**config.mk**
```make
export PLATFORM = ihp-sg13g2
export DESIGN_NAME = cpu_cycle_sequencer
export DESIGN_NICKNAME = d
export VERILOG_FILES = /design/src/rtl/cpu_2a03_pkg.sv /design/src/rtl/cpu_cycle_sequencer_nmi_edge_latch.sv /design/src/rtl/cpu_cycle_sequencer.sv
export SDC_FILE = /design/constraint.sdc
export NUM_CORES = 1
export LEC_CHECK = 0
export BUFFER_PORTS_ARGS = -buffer_cell sg13g2_buf_2
export CELL_PAD_IN_SITES_DETAIL_PLACEMENT = 1
export CELL_PAD_IN_SITES_GLOBAL_PLACEMENT = 2
export CORE_MARGIN = 20
export CORE_UTILIZATION = 31
export CTS_CLUSTER_DIAMETER = 60
export DETAILED_ROUTE_END_ITERATION = 8
export GPL_ROUTABILITY_DRIVEN = 1
export HOLD_SLACK_MARGIN = 0.06
export PLACE_DENSITY_LB_ADDON = 0.2
export SLEW_MARGIN = 15
export SYNTH_ARGS = -nofsm -noshare
export SYNTH_HDL_FRONTEND = slang
export SYNTH_SLANG_ARGS = --single-unit
```
**constraint.sdc**
```tcl
create_clock -name clock -period 1.3 [get_ports clock]
set_clock_uncertainty 0.05 [all_clocks]
set_input_delay 0.13 -clock clock [delete_from_list [all_inputs] [get_ports clock]]
set_output_delay 0.13 -clock clock [all_outputs]
set_load 0.01 [all_outputs]
```
**src/rtl/cpu_2a03_pkg.sv**
```systemverilog
// Shared definitions for the 2A03 core: sequencer states, interrupt vector
// selects and the cycle-counter constants that index the control ROM.
package cpu_2a03_pkg;

    typedef enum logic [1:0] {
        RESET_SEQ = 2'd0,
        FETCH     = 2'd1,
        EXEC      = 2'd2,
        INT_SEQ   = 2'd3
    } seq_state_t;

    localparam logic [1:0] VEC_NONE  = 2'b00;
    localparam logic [1:0] VEC_NMI   = 2'b01;
    localparam logic [1:0] VEC_RESET = 2'b10;
    localparam logic [1:0] VEC_IRQ   = 2'b11;

    // Control ROM row for the opcode fetch, the first execute row, and the
    // shortest legal last-cycle index (every instruction takes at least 2 cycles).
    localparam int CYC_COUNT_FETCH      = 0;
    localparam int CYC_COUNT_FIRST_EXEC = 1;
    localparam int CYC_COUNT_MIN_LAST   = 1;

endpackage

```
**src/rtl/cpu_cycle_sequencer_nmi_edge_latch.sv**
```systemverilog
// NMI falling-edge detector with a set/clear pending latch; block suppresses
// new edges while an NMI sequence is already running.
module nmi_edge_latch (
    input  logic clock,
    input  logic nreset,
    input  logic nnmi,
    input  logic block,
    input  logic clear,
    output logic pending
);

    logic nnmi_q;
    logic latch_q;
    logic fall;

    assign fall    = nnmi_q & ~nnmi & ~block;
    assign pending = latch_q | fall;

    // nnmi idles high, so reset to 1 to avoid a false edge on release.
    always_ff @(posedge clock or negedge nreset) begin
        if (!nreset) begin
            nnmi_q  <= 1'b1;
            latch_q <= 1'b0;
        end else begin
            nnmi_q  <= nnmi;
            latch_q <= clear ? 1'b0 : (latch_q | fall);
        end
    end

endmodule

```
**src/rtl/cpu_cycle_sequencer.sv**
```systemverilog
// Per-instruction cycle sequencer for the 2A03 core (reset/interrupt sequences,
// cycle extension, NMI/IRQ arbitration). Define CPU_SEQ_RDY_EN to enable RDY read stalls.
module cpu_cycle_sequencer
    import cpu_2a03_pkg::*;
#(
    parameter int CYC_W      = 3,
    parameter int INT_CYCLES = 7
) (
    input  logic             clock,
    input  logic             nreset,
    input  logic [CYC_W-1:0] op_cycles,
    input  logic             add_cycle,
    input  logic             nnmi,
    input  logic             nirq,
    input  logic             i_flag,
    input  logic             rw,
    input  logic             rdy,
    output logic [CYC_W-1:0] cyc_count,
    output logic             sync,
    output logic             inject_brk,
    output logic             force_read,
    output logic [1:0]       vector_sel
);

    localparam logic [CYC_W-1:0] MAX_CYC   = {CYC_W{1'b1}};
    localparam logic [CYC_W-1:0] INT_LAST  = CYC_W'(INT_CYCLES - 1);
    localparam logic [CYC_W-1:0] FETCH_CYC = CYC_W'(CYC_COUNT_FETCH);
    localparam logic [CYC_W-1:0] FIRST_CYC = CYC_W'(CYC_COUNT_FIRST_EXEC);
    localparam logic [CYC_W-1:0] MIN_LAST  = CYC_W'(CYC_COUNT_MIN_LAST);

    seq_state_t       state;
    seq_state_t       state_next;
    logic [CYC_W-1:0] cyc_next;
    logic [CYC_W-1:0] last_cyc;
    logic [CYC_W-1:0] last_next;
    logic [CYC_W-1:0] cur_last;
    logic [CYC_W-1:0] ext_last;
    logic [1:0]       vec_q;
    logic [1:0]       vec_next;
    logic             stall;
    logic             nmi_pending;
    logic             nmi_clear;
    logic             nmi_block;

`ifdef CPU_SEQ_RDY_EN
    assign stall = ~rdy & rw;
`else
    logic rdy_unused;
    assign rdy_unused = rdy & rw;
    assign stall      = 1'b0;
`endif

    assign nmi_block = (state == INT_SEQ) && (vec_q == VEC_NMI);

    nmi_edge_latch u_nmi_edge_latch (
        .clock   (clock),
        .nreset  (nreset),
        .nnmi    (nnmi),
        .block   (nmi_block),
        .clear   (nmi_clear),
        .pending (nmi_pending)
    );

    // Instruction end is loaded from decode on cycle 1; add_cycle on that
    // same edge extends the freshly loaded value rather than the stale one.
    always_comb begin
        cur_last = last_cyc;
        if (cyc_count == FIRST_CYC) begin
            cur_last = (op_cycles < MIN_LAST) ? MIN_LAST : op_cycles;
        end
        ext_last = cur_last;
        if (add_cycle && (cur_last != MAX_CYC)) begin
            ext_last = cur_last + 1'b1;
        end
    end

    always_comb begin
        state_next = state;
        cyc_next   = cyc_count;
        last_next  = last_cyc;
        vec_next   = vec_q;
        nmi_clear  = 1'b0;
        if (!stall) begin
            case (state)
                RESET_SEQ: begin
                    if (cyc_count == INT_LAST) begin
                        state_next = FETCH;
                        cyc_next   = FETCH_CYC;
                        vec_next   = VEC_NONE;
                    end else begin
                        cyc_next = cyc_count + 1'b1;
                    end
                end
                FETCH: begin
                    state_next = EXEC;
                    cyc_next   = FIRST_CYC;
                end
                EXEC: begin
                    last_next = ext_last;
                    if (cyc_count >= ext_last) begin
                        cyc_next = FETCH_CYC;
                        if (nmi_pending) begin
                            state_next = INT_SEQ;
                            vec_next   = VEC_NMI;
                            nmi_clear  = 1'b1;
                        end else if (!nirq && !i_flag) begin
                            state_next = INT_SEQ;
                            vec_next   = VEC_IRQ;
                        end else begin
                            state_next = FETCH;
                        end
                    end else begin
                        cyc_next = cyc_count + 1'b1;
                    end
                end
                INT_SEQ: begin
                    // An NMI arriving before the last IRQ cycle takes over its vector.
                    if ((vec_q == VEC_IRQ) && nmi_pending && (cyc_count != INT_LAST)) begin
                        vec_next  = VEC_NMI;
                        nmi_clear = 1'b1;
                    end
                    if (cyc_count == INT_LAST) begin
                        state_next = FETCH;
                        cyc_next   = FETCH_CYC;
                        vec_next   = VEC_NONE;
                    end else begin
                        cyc_next = cyc_count + 1'b1;
                    end
                end
                default: begin
                    state_next = RESET_SEQ;
                    cyc_next   = FETCH_CYC;
                    vec_next   = VEC_RESET;
                end
            endcase
        end
    end

    always_ff @(posedge clock or negedge nreset) begin
        if (!nreset) begin
            state     <= RESET_SEQ;
            cyc_count <= FETCH_CYC;
            last_cyc  <= '0;
            vec_q     <= VEC_RESET;
        end else begin
            state     <= state_next;
            cyc_count <= cyc_next;
            last_cyc  <= last_next;
            vec_q     <= vec_next;
        end
    end

    // Cycle 0 of the reset sequence is the reset-held cycle, so BRK injection
    // starts once the counter has left zero.
    assign sync       = (state == FETCH) || ((state == INT_SEQ) && (cyc_count == FETCH_CYC));
    assign inject_brk = ((state == RESET_SEQ) && (cyc_count != FETCH_CYC)) ||
                        ((state == INT_SEQ) && (cyc_count == FETCH_CYC));
    assign force_read = (state == RESET_SEQ);
    assign vector_sel = vec_q;

endmodule
```
==> impl_metrics.csv, run 1 <==
group,metric,value,unit
routing,drt-metal2-wl,2360,µm
yosys,postSynth.topFlopCell,"sg13g2_dfrbpq_1",
yosys,post-synth-top-count-cell,"sg13g2_nor2_1",
timing,layout_setup_ws,-0.105,ns
yosys,yosys.cell_types.count,26,
timing,finalMaxSlewViolations,0,
yosys,leading_post_synthesis_cells_by_instance_count,"22 x sg13g2_nor2_1, 13 x sg13g2_o21ai_1, 12 x sg13g2_dfrbpq_1",
clock_tree,insertion_delay,0.18,ns
global_route,groute.usage.overall,4.70,%
placement,place.port_buffers,16,
clock_tree,cts-buffers-inserted,3,
routing,firstDrtPassIters,4,
timing,setup_violations,4,
yosys,synth_top_area_share,35.2,%
timing,grt_setup_unrepaired,"true",
setup_path,worstPathRequired,1.30,ns
layout,finish.net_count,199,
clock_tree,clock_tree.buffer_depth,2,
routing,detail-route-antenna-nets,0,
yosys,synth_seq_cells,12,
yosys,synth_sequential_area_ratio,35.2,%
yosys,synth_nets,135,
setup_path,worstSetupEndpointType,"flip-flop",
setup_path,timing.critical_path.buf_inv,9,
floorplan,design.die.area,12900,µm²
layout,drive_above_1_share,17.7,%
pwr,power.static_leakage,0.163,µW
clock_tree,clock_sink_count,12,
layout,antenna_cells,0,
hold_path,hold_path_class,"input pin to async pin",
global_route,globalRouteOverflowTotal,0,
timing,max_slew_margin,92.4,%
routing,routed-wl-metal3,1660,µm
layout,fin_area,2170,µm²
placement,placement_cell_area,1940,µm²
floorplan,dieHeight,113,µm
layout,area_growth,29.6,%
setup_path,worst-endpoint-arrival,1.40,ns
timing,worstMarginPinSlew,0.189,ns
floorplan,core_footprint,4960,µm²
floorplan,n_tap_cell,0,
floorplan,ioPinCount,19,
job,max-cap-violations,0,
global_route,grt_start_max_net_pins,8,
placement,place_worst_setup_slack,-0.0567,ns
setup_path,cp_max_fo,5,
yosys,most_area_hungry_cell_type_in_the_yosys_netlist,"sg13g2_dfrbpq_1",
clock_tree,cts_root_buf,"sg13g2_buf_4",
pwr,power_density,1020,nW/µm²
run_status,outcome,"finished with violations",
clock_tree,cts_tree,"done",
floorplan,initial_utilization,33.7,%
setup_path,critical_path_class,"flip-flop to flip-flop",
yosys,synth_area_leaders,"sg13g2_dfrbpq_1 35%, sg13g2_nor2_1 9.6%, sg13g2_o21ai_1 7.1%",
global_route,via_count_of_the_first_global_routing_pass,1080,
setup_path,worst_path_dominant_cell_family,"buffers and inverters",
clock_tree,clock_transition_at_the_registers_of_the_reported_paths,0.05,ns
setup_path,timing.critical_path.cells,"nand3b_1 -> buf_1 -> buf_1 -> buf_1 -> buf_1 -> buf_1 -> buf_1 -> buf_1 -> buf_1 -> buf_1 -> and3_1 -> nor3_1",
routing,route.detailed.drc,0,
timing,drv_fanout,0,
timing,finalWorstPathRequiredPeriod,1.41,ns
placement,place_congestion,0.466,
routing,routed-wl-metal4,174,µm
global_route,grt_pass1_wl,6720,µm
timing,holdWs,0.133,ns
routing,drt_iter0_markers,53,
placement,detailedPlacementHpwl,3040,µm
floorplan,die_width,113,µm
yosys,syn-cell-area,1670,µm²
timing,share_of_the_clock_period_used_by_the_worst_path_after_layout,108,%
yosys,synth.yosys.warnings,1,
yosys,avgSynthCellArea,13.5,µm²
run_status,violations_in_the_final_reports,"setup timing",
setup_path,cpPeakStageDelay,0.22,ns
setup_path,critical_path.startpoint_type,"flip-flop",
routing,route.final.wire_length,4190,µm
routing,route.detailed.wl_per_inst,22.5,µm
yosys,syn_inst,124,
floorplan,floorplan.rows,18,
pwr,ir_drop,8.35,mV
routing,dr_total_vias,1061,
clock_tree,cts-htree-levels,1,
timing,fmaxAchievable,712,MHz
setup_path,slowest_stage,"sg13g2_dfrbpq_2",
routing,via_per_inst,5.70,
setup_path,crit_top_cell,"sg13g2_buf_1",
global_route,grt_antenna_before_repair,0,
timing,timing.final.hold_violations,0,
flip-flops by register name (all words and copies together) (netlist names):
name	count
u_nmi_edge_latch.latch_q	1
last_cyc	3
state	2
cyc_count	3
u_nmi_edge_latch.nnmi_q	1
vector_sel	2
layout make-up:
cell class | instances | area (µm²)
Multi-Input combinational cell | 103 | 1000
Timing Repair Buffer | 62 | 497
Sequential cell | 12 | 593
Fill cell | 403 | 2800
Clock buffer | 3 | 43.5
Inverter | 6 | 32.7
layer usage:
metal	vias to the layer above	track usage [%]	share of wire, %
Metal1	568	-	-
Metal4	0	0.152	4.2
Metal2	460	12.8	56
Metal3	33	6.64	40
Metal5	-	0	0
cells by family (layout without fill, tap and decap cells):
kind of cell	count (synthesis)	count (layout)	share of synthesized area, %
and+or+nand+nor	65	65	32.9
muxes	6	6	6.84
AOI/OAI and AO/OA	31	31	18.6
buffers and inverters	9	71	5.65
DFF	12	12	35.2
xor gates and xnor gates	1	1	0.869
cell usage in the layout (no fill, tap or decap), drive strengths merged, types with 2 or more instances in the layout:
cell type,netlist,layout
nor3,5,5
buf,3,64
o21ai,13,13
and2,4,4
nor2b,8,8
a21oi,11,11
inv,6,6
dfrbpq,12,12
a221oi,4,4
mux2,6,6
nor2,23,23
a22oi,2,2
nand2b,6,6
nor4,2,2
nand3,5,5
nand2,9,9
stage by stage:
| stage | instances | utilization [%] | power (µW) | setup TNS [ns] |
|---|---|---|---|---|
| 3_5_place_dp | 163 | 39.1 | 1910 | -0.232 |
| 2_1_floorplan | 124 | - | 1560 | 0 |
| 5_1_grt | 186 | 43.6 | 2410 | -0.909 |
| 6_report | 186 | 43.6 | 2200 | -0.134 |
| 3_3_place_gp | 163 | 39.1 | 1880 | -0.0408 |
| 4_1_cts | 182 | 42.7 | 2160 | -0.105 |
final timing paths:
check                               from  slack (ns)                       end  depth (start not counted)
max                         cyc_count[2]       -0.11  u_nmi_edge_latch.latch_q                         12
min reg2reg                vector_sel[1]        0.28             vector_sel[1]                          2
min                               nreset        0.13               last_cyc[0]                          1
max in group asynchronous         nreset        0.80                  state[1]                          2
min in group clock                  nnmi        0.25  u_nmi_edge_latch.latch_q                          4
max reg2reg                 cyc_count[2]       -0.11  u_nmi_edge_latch.latch_q                         12
what timing repair did:
action,CTS,global route
hold buffers,1,0
endpoints found under the hold margin,1,0
setup buffers,16,6
setup endpoints to repair,7,8
pin swaps,14,12
resized for setup,4,2
power breakdown:
group	total, µW	switching, µW	internal, µW
sequential	802	93.9	708
combinational	1230	645	586
clock	171	85.8	85.2
total	2200	825	1380
worst register-to-register path, stage by stage, from the launching register on:
cell             delay, ns
sg13g2_dfrbpq_2       0.22
sg13g2_nand3b_1       0.17
sg13g2_buf_1          0.12
sg13g2_buf_1          0.07
sg13g2_buf_1          0.07
sg13g2_buf_1          0.07
sg13g2_buf_1          0.06
sg13g2_buf_1          0.07
sg13g2_buf_1          0.07
sg13g2_buf_1          0.06
sg13g2_buf_1          0.07
sg13g2_and3_1         0.08
sg13g2_nor3_1         0.09
Note: power is estimated with default switching activity, not from simulation.
==> run 2: changes to the inputs <==
Settings changed: BUFFER_PORTS_ARGS -buffer_cell sg13g2_buf_2 to -buffer_cell sg13g2_buf_4, CAP_MARGIN set to 20.
Clock period 1.3 ns to 1.13 ns, I/O delays scaled along.
==> impl_metrics.csv, run 2 (synthesized netlist as in run 1, its figures left out) <==
group,metric,value,unit
setup_path,worstSetupEndpointType,"flip-flop",
placement,detailedPlacementHpwl,3560,µm
timing,share_of_the_clock_period_used_by_the_worst_path_after_layout,119,%
clock_tree,cts_tree,"done",
setup_path,cp_max_fo,4,
routing,dr.max_layer_used,"Metal4",
layout,biggestRegsByFlops,"cyc_count (3), last_cyc (3)",
setup_path,worst_r2r_endpoint,"state[0]",
run_status,violations_in_the_final_reports,"setup timing",
job,max-cap-violations,0,
global_route,grt_pass1_wl,7300,µm
run_status,outcome,"finished with violations",
floorplan,ioPinCount,19,
layout,num-fill-cells,382,
setup_path,worst-endpoint-arrival,1.36,ns
clock_tree,insertion_delay,0.18,ns
setup_path,worst_r2r_path_depth,8,
routing,firstDrtPassIters,4,
floorplan,initial_utilization,33.7,%
clock_tree,cts-htree-levels,1,
setup_path,reg2reg_slack,-0.21,ns
timing,setup_violations,9,
clock_tree,clock_tree.buffer_depth,2,
layout,area_growth,42.7,%
routing,routed-wl-metal4,60,µm
floorplan,floorplan.rows,18,
setup_path,critical_path.startpoint_type,"flip-flop",
clock_tree,clock_transition_at_the_registers_of_the_reported_paths,0.05,ns
clock_tree,cts-buffers-inserted,3,
routing,route.detailed.wl_per_inst,22.8,µm
layout,register_area,593,µm²
routing,drt-metal2-wl,2440,µm
floorplan,core_footprint,4960,µm²
routing,via_per_inst,5.67,
global_route,groute.usage.overall,5.14,%
timing,fmaxAchievable,745,MHz
layout,finish.net_count,210,
timing,layout_setup_ws,-0.212,ns
clock_tree,clock_sink_count,12,
setup_path,worstPathRequired,1.15,ns
routing,route.detailed.drc,0,
floorplan,design.die.area,12900,µm²
routing,dr_total_vias,1123,
layout,mostFrequentLayoutCells,"51 x sg13g2_buf_1, 21 x sg13g2_nor2_1, 19 x sg13g2_buf_4",
timing,timing.final.hold_violations,0,
layout,fin_area,2380,µm²
pwr,ir_drop,6.57,mV
layout,combined_area_of_the_multi_input_logic_cells,1030,µm²
routing,drt_iter0_markers,62,
floorplan,n_tap_cell,0,
floorplan,dieHeight,113,µm
global_route,grt_antenna_before_repair,0,
timing,worstMarginPinSlew,0.245,ns
timing,grt_setup_unrepaired,"true",
routing,detail-route-antenna-nets,0,
placement,place_congestion,0.484,
timing,drv_fanout,0,
layout,mostFrequentLayoutCell,"sg13g2_buf_1",
floorplan,die_width,113,µm
routing,routed-wl-metal3,2000,µm
pwr,power_density,1170,nW/µm²
timing,finalMaxSlewViolations,0,
setup_path,reg_to_reg_start,"cyc_count[1]",
layout,fin_cells,198,
setup_path,critical_path_class,"flip-flop to flip-flop",
layout,antenna_cells,0,
timing,max_slew_margin,90.2,%
hold_path,hold_path_class,"input pin to async pin",
pwr,power.static_leakage,0.154,µW
global_route,via_count_of_the_first_global_routing_pass,1203,
clock_tree,cts_root_buf,"sg13g2_buf_4",
placement,cells_after_dpl,185,
layout,drive_above_1_share,20.2,%
routing,route.final.wire_length,4510,µm
global_route,globalRouteOverflowTotal,0,
global_route,grt_start_max_net_pins,9,
placement,placement_cell_area,2200,µm²
timing,finalWorstPathRequiredPeriod,1.34,ns
placement,place.port_buffers,16,
[run 2: final cells by class]
type	instances	area share, %
multi-input combinational	103	43.0
inverter	6	1.45
timing repair buffer	73	28.5
clock buffer	4	2.13
sequential	12	24.9
[run 2: repair_timing]
item,in CTS,in global routing
endpoints found under the setup margin,9,11
pin swaps,12,7
setup buffers,8,2
hold endpoints to repair,1,0
hold buffers,1,0
resized for setup,7,5
[run 2: worst max-delay path: stages, from the launching register on]
cell and delay, ns:
sg13g2_dfrbpq_2 0.21, sg13g2_nor2_2 0.08, sg13g2_a21o_1 0.12, sg13g2_o21ai_1 0.10, sg13g2_o21ai_1 0.19, sg13g2_a22oi_1 0.15, sg13g2_o21ai_1 0.11, sg13g2_buf_2 0.12
sg13g2_and2_1 0.09
[run 2: where the power goes]
part / internal [µW] / switching [µW]
clock network: 108 / 106
registers: 815 / 108
logic: 817 / 833
[run 2: worst max-delay path by stage]
stage          cells past startpoint  slack, ns    startpoint       endpoint
3_5_place_dp                       7      -0.21  cyc_count[2]       state[0]
3_3_place_gp                       7      -0.15  cyc_count[2]   cyc_count[0]
5_1_grt                            8      -0.29  cyc_count[1]       state[0]
6_report                           8      -0.21  cyc_count[1]       state[0]
2_1_floorplan                      8      -0.13  cyc_count[1]       state[0]
4_1_cts                            7      -0.15  cyc_count[1]  vector_sel[1]
[run 2: metal layers]
metal,track usage [%],up-vias
Metal1,-,590
Metal2,13.1,523
Metal3,8.07,10
Metal4,0,0
Metal5,0,-
[run 2: stage by stage]
step	util [%]	TNS [ns]	hold slack [ns]	total power, µW	setup WS (ns)
finish	48.0	-1.41	0.0783	2790	-0.212
global route	48.0	-2.16	0.0662	3000	-0.292
CTS	47.6	-0.926	0.0750	2740	-0.154
detailed placement	44.3	-1.25	0.193	2410	-0.214
global placement	44.3	-0.853	0.190	2360	-0.146
floorplan	-	-0.681	0.114	1800	-0.128
